$ cat src/rtl/vmem_arb_pkg.sv
// Shared types and constants for the video-RAM arbiter.
package vmem_arb_pkg;
  typedef enum logic [1:0] {IDLE, PEND, RD_WAIT, ACK} state_t;

  localparam int AW_DEF     = 16;
  localparam int DW_DEF     = 8;
  localparam int RAM_RD_LAT = 1;
  // Grant -> RAM read -> output register
  localparam int VID_STAGES = RAM_RD_LAT + 1;
endpackage

$ cat src/rtl/vmem_arb_stat.sv
// Saturating 32-bit accumulator of CPU cycles stalled behind scanout.
module vmem_arb_stat (
  input  logic        pixclk,
  input  logic        rst,
  input  logic        inc,
  output logic [31:0] total
);
  logic [31:0] total_q, total_d;

  always_comb begin
    total_d = total_q;
    if (inc && (total_q != '1)) total_d = total_q + 32'd1;
  end

  always_ff @(posedge pixclk) begin
    if (rst) total_q <= '0;
    else     total_q <= total_d;
  end

  assign total = total_q;
endmodule

$ cat src/rtl/vmem_arbiter.sv
// Single-port video-RAM arbiter: scanout reads always win, CPU accesses fill idle slots.
// Optional VMEM_ARB_STAT_EN adds the stat_wait_total stall accumulator output.
module vmem_arbiter
  import vmem_arb_pkg::*;
#(
  parameter int AW           = AW_DEF,
  parameter int DW           = DW_DEF,
  parameter int STARVE_LIMIT = 1023
) (
  input  logic          pixclk,
  input  logic          rst,
  input  logic          vid_req,
  input  logic [AW-1:0] vid_addr,
  output logic [DW-1:0] vid_data,
  output logic          vid_valid,
  input  logic          cpu_req,
  input  logic          cpu_we,
  input  logic [AW-1:0] cpu_addr,
  input  logic [DW-1:0] cpu_wdata,
  output logic          cpu_ack,
  output logic [DW-1:0] cpu_rdata,
  output logic          cpu_starved,
  output logic [AW-1:0] mem_addr,
  output logic          mem_we,
  output logic [DW-1:0] mem_wdata,
  input  logic [DW-1:0] mem_rdata
`ifdef VMEM_ARB_STAT_EN
  ,
  output logic [31:0]   stat_wait_total
`endif
);
  localparam logic [AW-1:0] STARVE_LIM = AW'(STARVE_LIMIT);

  state_t state_q, state_d;
  logic                 cpu_we_q, cpu_we_d;
  logic [AW-1:0]        cpu_addr_q, cpu_addr_d;
  logic [DW-1:0]        cpu_wdata_q, cpu_wdata_d;
  logic [AW-1:0]        wait_q, wait_d;
  logic [AW-1:0]        mem_addr_q, mem_addr_d;
  logic                 mem_we_q, mem_we_d;
  logic [DW-1:0]        mem_wdata_q, mem_wdata_d;
  logic [VID_STAGES:1]  vld_pipe_q, vld_pipe_d;
  logic [DW-1:0]        vid_data_q, vid_data_d;
  logic                 vid_valid_q, vid_valid_d;
  logic                 cpu_ack_q, cpu_ack_d;
  logic [DW-1:0]        cpu_rdata_q, cpu_rdata_d;
  logic                 cpu_starved_q, cpu_starved_d;

  always_comb begin
    state_d     = state_q;
    cpu_we_d    = cpu_we_q;
    cpu_addr_d  = cpu_addr_q;
    cpu_wdata_d = cpu_wdata_q;
    wait_d      = wait_q;
    mem_addr_d  = mem_addr_q;
    mem_we_d    = 1'b0;
    mem_wdata_d = mem_wdata_q;
    cpu_rdata_d = cpu_rdata_q;
    vld_pipe_d  = {vld_pipe_q[VID_STAGES-1:1], vid_req};
    vid_valid_d = vld_pipe_q[VID_STAGES];
    vid_data_d  = vld_pipe_q[VID_STAGES] ? mem_rdata : vid_data_q;
    cpu_ack_d   = (state_q == ACK);

    if (vid_req) mem_addr_d = vid_addr;

    case (state_q)
      IDLE: if (cpu_req) begin
        cpu_we_d    = cpu_we;
        cpu_addr_d  = cpu_addr;
        cpu_wdata_d = cpu_wdata;
        wait_d      = '0;
        state_d     = PEND;
      end
      PEND: if (vid_req) begin
        if (wait_q != '1) wait_d = wait_q + AW'(1);
      end else begin
        mem_addr_d  = cpu_addr_q;
        mem_we_d    = cpu_we_q;
        mem_wdata_d = cpu_wdata_q;
        state_d     = cpu_we_q ? ACK : RD_WAIT;
      end
      RD_WAIT: state_d = ACK;
      // RAM output for the CPU address is present during ACK; capture it
      // alongside the ack so cpu_rdata is valid exactly while cpu_ack=1.
      ACK: begin
        if (!cpu_we_q) cpu_rdata_d = mem_rdata;
        state_d = IDLE;
      end
      default: state_d = IDLE;
    endcase

    cpu_starved_d = (state_d == PEND) && (wait_d > STARVE_LIM);
  end

  always_ff @(posedge pixclk) begin
    if (rst) begin
      state_q       <= IDLE;
      cpu_we_q      <= 1'b0;
      cpu_addr_q    <= '0;
      cpu_wdata_q   <= '0;
      wait_q        <= '0;
      mem_addr_q    <= '0;
      mem_we_q      <= 1'b0;
      mem_wdata_q   <= '0;
      vld_pipe_q    <= '0;
      vid_data_q    <= '0;
      vid_valid_q   <= 1'b0;
      cpu_ack_q     <= 1'b0;
      cpu_rdata_q   <= '0;
      cpu_starved_q <= 1'b0;
    end else begin
      state_q       <= state_d;
      cpu_we_q      <= cpu_we_d;
      cpu_addr_q    <= cpu_addr_d;
      cpu_wdata_q   <= cpu_wdata_d;
      wait_q        <= wait_d;
      mem_addr_q    <= mem_addr_d;
      mem_we_q      <= mem_we_d;
      mem_wdata_q   <= mem_wdata_d;
      vld_pipe_q    <= vld_pipe_d;
      vid_data_q    <= vid_data_d;
      vid_valid_q   <= vid_valid_d;
      cpu_ack_q     <= cpu_ack_d;
      cpu_rdata_q   <= cpu_rdata_d;
      cpu_starved_q <= cpu_starved_d;
    end
  end

  assign mem_addr    = mem_addr_q;
  assign mem_we      = mem_we_q;
  assign mem_wdata   = mem_wdata_q;
  assign vid_data    = vid_data_q;
  assign vid_valid   = vid_valid_q;
  assign cpu_ack     = cpu_ack_q;
  assign cpu_rdata   = cpu_rdata_q;
  assign cpu_starved = cpu_starved_q;

`ifdef VMEM_ARB_STAT_EN
  vmem_arb_stat u_stat (
    .pixclk (pixclk),
    .rst    (rst),
    .inc    ((state_q == PEND) && vid_req),
    .total  (stat_wait_total)
  );
`endif
endmodule

$ cat config.mk
export PLATFORM = ihp-sg13g2
export DESIGN_NAME = vmem_arbiter
export DESIGN_NICKNAME = d
export VERILOG_FILES = /design/src/rtl/vmem_arb_pkg.sv /design/src/rtl/vmem_arb_stat.sv /design/src/rtl/vmem_arbiter.sv
export SDC_FILE = /design/constraint.sdc
export NUM_CORES = 1
export LEC_CHECK = 0
export ABC_AREA = 1
export BUFFER_PORTS_ARGS = -buffer_cell sg13g2_buf_2
export CAP_MARGIN = 20
export CELL_PAD_IN_SITES_DETAIL_PLACEMENT = 0
export CELL_PAD_IN_SITES_GLOBAL_PLACEMENT = 1
export CORE_MARGIN = 24
export CORE_UTILIZATION = 43
export DETAILED_ROUTE_END_ITERATION = 12
export PLACE_DENSITY = 0.88
export SYNTH_ARGS = -nofsm -noshare
export SYNTH_HDL_FRONTEND = slang
export SYNTH_SLANG_ARGS = --single-unit
$ cat constraint.sdc
create_clock -name pixclk -period 1.3 [get_ports pixclk]
set_input_delay 0.26 -clock pixclk [delete_from_list [all_inputs] [get_ports pixclk]]
set_output_delay 0.26 -clock pixclk [all_outputs]
set_load 0.005 [all_outputs]
==> results_dict.tcl, run 1 <==
set metrics [dict create \
    status "finished with violations" \
    violations "fanout limit" \
    fill_cells 981 \
    drv_fanout 1 \
    setup_slack_ns 0.105 \
    vias 3599 \
    grt_use_total 0.0662 \
    cpMostUsedCell "nand2_1" \
    avgViaCountPerCell 5.16 \
    grt_start_max_net_pins 17 \
    wl_metal2_um 8180 \
    wirelength_um 15100 \
    portBuffers 96 \
    slew_headroom 0.921 \
    core_mm2 0.0168 \
    initial_core_util 0.439 \
    detail_route.wl_per_cell_um 21.7 \
    clock.fmax_ghz 0.837 \
    die_w_um 179 \
    synth_top_area_frac 0.590 \
    endpoint_kind "flop" \
    htree_levels 4 \
    ys_seq_area_frac 0.590 \
    ys_warn_count 1 \
    startpoint_type "flop" \
    root_buffer "buf_4" \
    synth_ff_type "dfrbpq_1" \
    synth_seq_cells 89 \
    drv_cap 0 \
    grt_pass1_vias 3831 \
    cpPeakStageDelay_ns 0.20 \
    cp_max_fo 5 \
    dp_hpwl_um 12200 \
    tightest_slew_ns 0.197 \
    die_h_um 179 \
    ioPinCount 97 \
    clockBufferDepth 2 \
    skew_ns 0.00443 \
    dieArea_mm2 0.0321 \
    hold_viol 0 \
    yosys.area.top_type "dfrbpq_1" \
    worst_ep_arrival_time_ns 1.42 \
    row_count 34 \
    p_leak_nw 485 \
    avgSynthCellArea_um2 16.2 \
    rsz0062_at_grt "yes" \
    cts.sinks 89 \
    dr.pass1.iters 4 \
    clk_latency_ns 0.34 \
    finalSetupViolCount 0 \
    final_nets 745 \
    worstSetupPathType "flop to flop" \
    power_density_mw_per_mm2 624 \
    vdd_drop_max_mv 5.81 \
    grt_first_pass_wirelength_um 23600 \
    place_congestion 0.533 \
    fin_crit_ns 1.20 \
    ant_nets 0 \
    swShare 0.168 \
    dr_wl_metal3_um 6680 \
    netSwitchingPower_w 0.00101 \
    clkTransAtPathRegs_ns 0.04 \
    path_delay_family "simple AND/OR/NAND/NOR gates" \
    antenna_found_initial 0 \
    clockPowerShare 0.272 \
    synthTopCellsByArea "dfrbpq_1 59%, a21oi_1 9.2%, o21ai_1 7.1%" \
    cts_tree "done" \
    cp_cell_sequence "nand2_2 > nor3_2 > nor2b_2 > nand2_1 > nand2_1 > nand2_1 > nand2_1 > nand2_1 > nor2_1 > nor2b_2 > nor2b_2" \
    drt-initial-drc-count 163 \
    required_ns 1.52 \
    syn-instance-count 456 \
    route.metal4.wl_um 285 \
    drc_errors 0 \
    synth_cell_types 23 \
    syn-cell-area_mm2 0.00739 \
    yosys-top-cells-count "89 x dfrbpq_1, 75 x a21oi_1, 58 x inv_1, 58 x o21ai_1, 49 x nand2_1" \
    gr-total-overflow 0 \
    diodes 0 \
    slew_violations 0 \
    final_core_util 0.573 \
    taps 0 \
    seqPwrFrac 0.652 \
    dp_slack_ns 0.0252 \
    combPwrFrac 0.076 \
    crit_buf_inv 0 \
    drive_above_1_share 0.220 \
    period_share 0.919 \
    numCtsBuffers 17 \
    area_growth_syn_to_layout_pct 30.7 \
    hold_class "input pin to flop" \
    p_int_w 0.00502 \
    crit_slowest_cell "dfrbpq_2" \
    synth_most_common_cell "dfrbpq_1" \
]
-- layout make-up --
class	instances	area, µm²	share of cell area
timing repair buffer	156	1380	0.143
sequential	89	4370	0.452
tie	89	646	0.0669
multi-input combinational	279	2510	0.260
clock inverter	7	38.1	0.00395
clock buffer	17	392	0.0406
inverter	60	330	0.0342
-- state kept, by name, summed over array words and instances (netlist names) --
register	count
cpu_we_q	1
cpu_rdata	8
cpu_ack	1
vid_valid	1
cpu_starved	1
wait_q	16
mem_we	1
vid_data	8
mem_wdata	8
state_q	2
mem_addr	16
cpu_addr_q	16
cpu_wdata_q	8
vld_pipe_q	2
-- power groups by stage --
stage          Clock [W]  Combinational, W  Sequential [W]
2_1_floorplan          0          0.000236         0.00396
3_3_place_gp           0          0.000442         0.00397
3_5_place_dp           0          0.000453         0.00397
4_1_cts          0.00170          0.000454         0.00393
5_1_grt          0.00179          0.000518         0.00394
6_report         0.00164          0.000456         0.00393
-- cells in the final DEF, fill, tap and decap left out, types with 6 or more instances in the layout --
cell and instances:
nand3_1 8, nor2_2 8, tiehi 89, nand2_1 47, nor2_1 37, buf_2 106, buf_4 6, a22oi_1 19
o21ai_1 58, dfrbpq_1 86, a21oi_1 75, buf_8 17, buf_1 44, inv_1 65, nand2_2 6
-- what timing repair did --
| item | CTS | global route |
|---|---|---|
| setup buffers | 0 | 4 |
| setup endpoints to repair | 0 | 5 |
| resized for setup | 0 | 10 |
| hold buffers | 0 | 0 |
-- per-layer routing --
metal	track usage	part of all wire	up-vias
Metal1	-	-	1966
Metal4	0	0.019	0
Metal5	0	0	-
Metal2	0.166	0.54	1585
Metal3	0.105	0.44	48
-- kinds of logic after synthesis --
logic type,count (synthesis),share of synthesized area
other,1,0.000982
AOI/OAI and AO/OA,157,0.201
and+or+nand+nor,119,0.130
DFF,89,0.590
buffers and inverters,87,0.0722
xor gates and xnor gates,3,0.00589
-- path summary, 6_finish.rpt --
path                            startpoint                        to  slack [ns]  cells past startpoint
setup reg to reg      wait_q[9]$_SDFF_PP0_    cpu_starved$_SDFF_PP0_        0.10                     11
setup / recovery      wait_q[9]$_SDFF_PP0_    cpu_starved$_SDFF_PP0_        0.10                     11
hold reg to reg   vld_pipe_q[1]$_SDFF_PP0_  vld_pipe_q[2]$_SDFF_PP0_        0.27                      1
hold / removal                         rst    mem_addr[2]$_SDFF_PP0_        0.06                      2
-- through the flow --
step	hold WS (ns)	TNS, ns	total power [W]	cells	instance area, µm²
final	0.0643	0	0.00603	697	9660
after global routing	0.0429	-0.0111	0.00625	697	9660
after CTS	0.0450	0	0.00608	693	9600
after detailed placement	0.252	0	0.00442	669	9170
after global placement	0.250	0	0.00441	669	9170
after floorplan	0.246	0	0.00420	544	8030
Note: power is estimated with default switching activity, not from simulation.
==> run 2, diff against run 1 <==
ABC_AREA = not set   (was 1)
RECOVER_POWER = 50   (was not set)
==> results_dict.tcl, run 2 <==
set metrics [dict create \
    grt_pass1_vias 3950 \
    dr_wl_metal3_um 6890 \
    drv_cap 0 \
    drt-initial-drc-count 174 \
    yosys.area_share.simple 0.234 \
    final_nets 782 \
    clk_latency_ns 0.33 \
    slew_violations 0 \
    synth_compound_area_frac 0.161 \
    root_buffer "buf_4" \
    slew_headroom 0.856 \
    hold_class "input pin to flop" \
    vdd_drop_max_mv 7.13 \
    r2r_slack_ns 0.04 \
    seqPwrFrac 0.651 \
    avgSynthCellArea_um2 15.9 \
    crit_slowest_cell "dfrbpq_1" \
    synth_cell_types 26 \
    htree_levels 4 \
    synth_seq_cells 89 \
    clockPowerShare 0.277 \
    worstSetupPathType "flop to flop" \
    cpPeakStageDelay_ns 0.18 \
    fin_total_pwr_w 0.00593 \
    initial_core_util 0.447 \
    stdcell_area_mm2 0.00997 \
    synth_xor_area_frac 0 \
    combPwrFrac 0.072 \
    cts_tree "done" \
    startpoint_type "flop" \
    drive_above_1_share 0.140 \
    synthTopCellsByArea "dfrbpq_1 57%, nand2_1 13%, a21oi_1 13%" \
    drc_errors 0 \
    p_leak_nw 487 \
    clkTransAtPathRegs_ns 0.04 \
    cp_cell_sequence "nand4_1 > buf_2 > buf_2 > nor4_2 > buf_2 > and2_1 > nand2b_1 > a22oi_1 > a221oi_1" \
    power_density_mw_per_mm2 595 \
    cpMostUsedCell "buf_2" \
    grt_use_total 0.0672 \
    gr-total-overflow 0 \
    dp_slack_ns 0.000415 \
    skew_ns 0.00365 \
    place_congestion 0.541 \
    avgViaCountPerCell 5.28 \
    synthMuxAreaShare 0.00261 \
    final_cell_mix "135 x nand2_1, 104 x a21oi_1, 96 x buf_1, 89 x tiehi, 87 x dfrbpq_1" \
    vias 3876 \
    final_core_util 0.581 \
    hold_viol 0 \
    finalSetupViolCount 0 \
    grt_start_max_net_pins 17 \
    syn-instance-count 483 \
    taps 0 \
    drv_fanout 1 \
    dieArea_mm2 0.0329 \
    portBuffers 96 \
    required_ns 1.49 \
    violations "fanout limit" \
    cts_hold_buf 0 \
    clockBufferDepth 2 \
    row_count 34 \
    layout_commonest_cell "nand2_1" \
    swShare 0.167 \
    core_mm2 0.0171 \
    routed.top_layer "Metal5" \
    synth_comb_area_leader "simple AND/OR/NAND/NOR gates" \
    cp_max_fo 3 \
    ioPinCount 97 \
    dp_hpwl_um 13200 \
    dr.pass1.iters 4 \
    antenna_found_initial 0 \
    area_growth_syn_to_layout_pct 30.1 \
    ant_nets 0 \
    wl_metal2_um 9050 \
    die_h_um 181 \
    numCtsBuffers 17 \
    fin_crit_ns 1.26 \
    fill_cells 971 \
    setup_slack_ns 0.0404 \
    period_share 0.969 \
    ys_seq_area_frac 0.569 \
    placed_cell_area_mm2 0.00952 \
    diodes 0 \
    syn-cell-area_mm2 0.00766 \
    cts.sinks 89 \
    wirelength_um 16400 \
    die_w_um 181 \
    status "finished with violations" \
    endpoint_kind "flop" \
    synth_most_common_cell "nand2_1" \
    route.metal4.wl_um 386 \
    worst_ep_arrival_time_ns 1.45 \
    hold-worst-slack_ns 0.0966 \
    ys_warn_count 1 \
    grt_first_pass_wirelength_um 25700 \
    rsz0062_at_grt "yes" \
    yosys.area.top_type "dfrbpq_1" \
    detail_route.wl_per_cell_um 22.3 \
    netSwitchingPower_w 0.000993 \
    tightest_slew_ns 0.361 \
    synth_top_area_frac 0.569 \
    p_int_w 0.00494 \
    clock.fmax_ghz 0.794 \
    synth_ff_type "dfrbpq_1" \
    yosys-top-cells-count "135 x nand2_1, 106 x a21oi_1, 89 x dfrbpq_1" \
]
==> run 2: final timing paths <==
path	startpoint	endpoint	cells past startpoint
worst max-delay path	wait_q[1]$_SDFF_PP0_	cpu_starved$_SDFF_PP0_	9
worst min-delay path	cpu_addr[7]	cpu_addr_q[7]$_SDFFE_PP0P_	3
worst max register to register	wait_q[1]$_SDFF_PP0_	cpu_starved$_SDFF_PP0_	9
worst min register to register	vld_pipe_q[1]$_SDFF_PP0_	vld_pipe_q[2]$_SDFF_PP0_	1
==> run 2: final cells by class <==
| type | instances | area, µm² | share of cell area |
|---|---|---|---|
| sequential | 89 | 4360 | 0.438 |
| multi-input combinational | 357 | 3080 | 0.309 |
| timing repair buffer | 169 | 1420 | 0.142 |
| tie | 89 | 646 | 0.0648 |
| clock buffer | 17 | 392 | 0.0393 |
| clock inverter | 7 | 38.1 | 0.00382 |
| inverter | 6 | 32.7 | 0.00328 |
==> run 2: through the flow <==
step	TNS [ns]	instances
2_1_floorplan	-0.0823	571
3_3_place_gp	0	704
3_5_place_dp	0	704
4_1_cts	0	729
5_1_grt	-0.106	734
6_report	0	734
==> run 2: what timing repair did <==
action / in CTS / in global routing
setup endpoints to repair: 8 / 35
setup buffers: 1 / 5
resized for setup: 0 / 12
pin swaps: 1 / 9
==> run 2: worst max-delay path, delay by kind of cell, from the launching register on <==
family                 cells  cell delay [ns]
AO/OA/AOI/OAI              2             0.21
buffers and inverters      3             0.31
AND/OR/NAND/NOR            4             0.42
flip-flops                 1             0.18
==> run 2: power groups by stage <==
stage | registers [W] | logic, W | clock network [W]
5_1_grt | 0.00387 | 0.000485 | 0.00179
4_1_cts | 0.00386 | 0.000430 | 0.00170
3_3_place_gp | 0.00390 | 0.000423 | 0
6_report | 0.00386 | 0.000425 | 0.00165
2_1_floorplan | 0.00389 | 0.000226 | 0
3_5_place_dp | 0.00390 | 0.000428 | 0
==> run 2: metal layers <==
metal	GRT usage	vias up
Metal5	0	-
Metal4	0.000135	6
Metal3	0.101	75
Metal2	0.177	1689
Metal1	-	2106
==> run 2: cell families after synthesis <==
kind of cell | Yosys count
other | 1
DFF | 89
AOI/OAI and AO/OA | 132
buffers and inverters | 36
and+or+nand+nor | 224
muxes | 1
==> run 3, diff against run 2 <==
--- a/config.mk
+++ b/config.mk
@@ -14,3 +14,3 @@
 export DETAILED_ROUTE_END_ITERATION = 12
-export PLACE_DENSITY = 0.88
+export PLACE_DENSITY = 0.78
 export RECOVER_POWER = 50
==> constraint.sdc (replaced) <==
create_clock -name pixclk -period 1.3 [get_ports pixclk]
set_input_delay 0.195 -clock pixclk [delete_from_list [all_inputs] [get_ports pixclk]]
set_output_delay 0.195 -clock pixclk [all_outputs]
set_load 0.005 [all_outputs]
==> results_dict.tcl, run 3 (same netlist as run 2, synthesis figures left out) <==
set metrics [dict create \
    cpPeakStageDelay_ns 0.22 \
    drive_above_1_share 0.131 \
    top_usage_layer "Metal2" \
    status "finished with violations" \
    stdcell_count 740 \
    drv_cap 0 \
    startpoint_type "flop" \
    fin_crit_ns 1.31 \
    worst_ep_arrival_time_ns 1.51 \
    dp_hpwl_um 12900 \
    drt-initial-drc-count 154 \
    grt_use_total 0.0685 \
    die_w_um 181 \
    core_mm2 0.0171 \
    place_congestion 0.535 \
    endpoint_kind "flop" \
    crit_slowest_cell "mux2_2" \
    layout_commonest_cell "nand2_1" \
    final_nets 788 \
    initial_core_util 0.447 \
    grt_start_max_net_pins 17 \
    grt_first_pass_wirelength_um 26100 \
    period_share 1.01 \
    cts_tree "done" \
    ant_nets 0 \
    rsz0062_at_grt "yes" \
    antenna_found_initial 0 \
    avgViaCountPerCell 5.19 \
    clockBufferDepth 2 \
    violations "fanout limit, setup timing" \
    dp_cells 705 \
    root_buffer "buf_4" \
    hold_class "input pin to flop" \
    portBuffers 96 \
    tightest_slew_ns 0.251 \
    power_density_mw_per_mm2 595 \
    cp_max_fo 3 \
    dieArea_mm2 0.0329 \
    final_cell_mix "135 x nand2_1, 108 x buf_1, 103 x a21oi_1, 89 x tiehi, 88 x dfrbpq_1" \
    die_h_um 181 \
    htree_levels 4 \
    stdcell_area_mm2 0.00998 \
    finalSetupViolCount 1 \
    setup_slack_ns -0.0100 \
    row_count 34 \
    hold_viol 0 \
    drc_errors 0 \
    placed_cell_area_mm2 0.00949 \
    ioPinCount 97 \
    dr.pass1.iters 4 \
    cpMostUsedCell "a221oi_1" \
    worstSetupPathType "flop to flop" \
    taps 0 \
    numCtsBuffers 17 \
    crit_buf_inv 1 \
    clk_latency_ns 0.33 \
    cts.sinks 89 \
    area_growth_syn_to_layout_pct 30.2 \
    slew_violations 0 \
    vdd_drop_max_mv 8.71 \
    clkTransAtPathRegs_ns 0.04 \
    cts_hold_buf 0 \
    slew_headroom 0.900 \
    grt_pass1_vias 4117 \
    wirelength_um 16500 \
    drv_fanout 1 \
    p_leak_nw 476 \
    skew_ns 0.00492 \
    diodes 0 \
    vias 3838 \
    required_ns 1.50 \
    clock.fmax_ghz 0.763 \
    cp_cell_sequence "nand4_1 > buf_2 > or3_1 > nor4_2 > mux2_2 > a221oi_1 > a221oi_1" \
    metal3_usage 0.116 \
    gr-total-overflow 0 \
    detail_route.wl_per_cell_um 22.3 \
    final_core_util 0.582 \
    grt_util_metal2 0.163 \
    path_delay_family "simple AND/OR/NAND/NOR gates" \
    grtUsagemetal4 0 \
    fin_total_pwr_w 0.00593 \
]
-- run 3: path summary, 6_finish.rpt --
path | start | endpoint | slack [ns] | cells after the start
hold reg to reg | vld_pipe_q[1]$_SDFF_PP0_ | vld_pipe_q[2]$_SDFF_PP0_ | 0.26 | 1
hold / removal | cpu_wdata[7] | cpu_wdata_q[7]$_SDFFE_PP0P_ | 0.03 | 3
setup / recovery | wait_q[4]$_SDFF_PP0_ | cpu_starved$_SDFF_PP0_ | -0.01 | 7
setup reg to reg | wait_q[4]$_SDFF_PP0_ | cpu_starved$_SDFF_PP0_ | -0.01 | 7
-- run 3: layer usage --
layer,part of all wire,routed length (µm)
Metal2,0.53,8650
Metal3,0.46,7590
Metal4,0.014,228
Metal5,0,0
-- run 3: metrics by stage --
stage	setup TNS (ns)	setup WS, ns	hold WS (ns)
final	-0.0100	-0.0100	0.0334
after global routing	-0.611	-0.0745	0.00693
after CTS	-0.0290	-0.0259	0.0169
after global placement	0	0.0157	0.250
after floorplan	-0.0823	-0.0823	0.246
after detailed placement	-0.0345	-0.0345	0.254
-- run 3: report_power, final --
part	total [W]	internal (W)	switching, W
sequential	0.00386	0.00383	0.0000315
combinational	0.000419	0.000159	0.000260
clock	0.00165	0.000943	0.000710
-- run 3: repair_timing --
action                                  4_1_cts  5_1_grt
pin swaps                                     5       17
endpoints found under the setup margin        1       16
setup buffers                                 4        7
hold endpoints to repair                      0        0
gates resized for setup                       3       12
-- run 3: worst reg2reg max path: cells and delay by family (launching register included) --
family,cells,stage delay [ns]
and+or+nand+nor,3,0.41
muxes,1,0.22
DFF,1,0.19
buffers and inverters,1,0.11
AOI/OAI and AO/OA,2,0.25
-- run 3: final cells by class --
| cell class | count | area [µm²] |
|---|---|---|
| flip-flops and latches | 89 | 4360 |
| tie cells | 89 | 646 |
| clock inverters | 7 | 38.1 |
| inverters | 6 | 32.7 |
| clock buffers | 17 | 392 |
| multi-input cells | 357 | 3080 |
| repair buffers | 175 | 1430 |
| fillers | 1016 | 7170 |
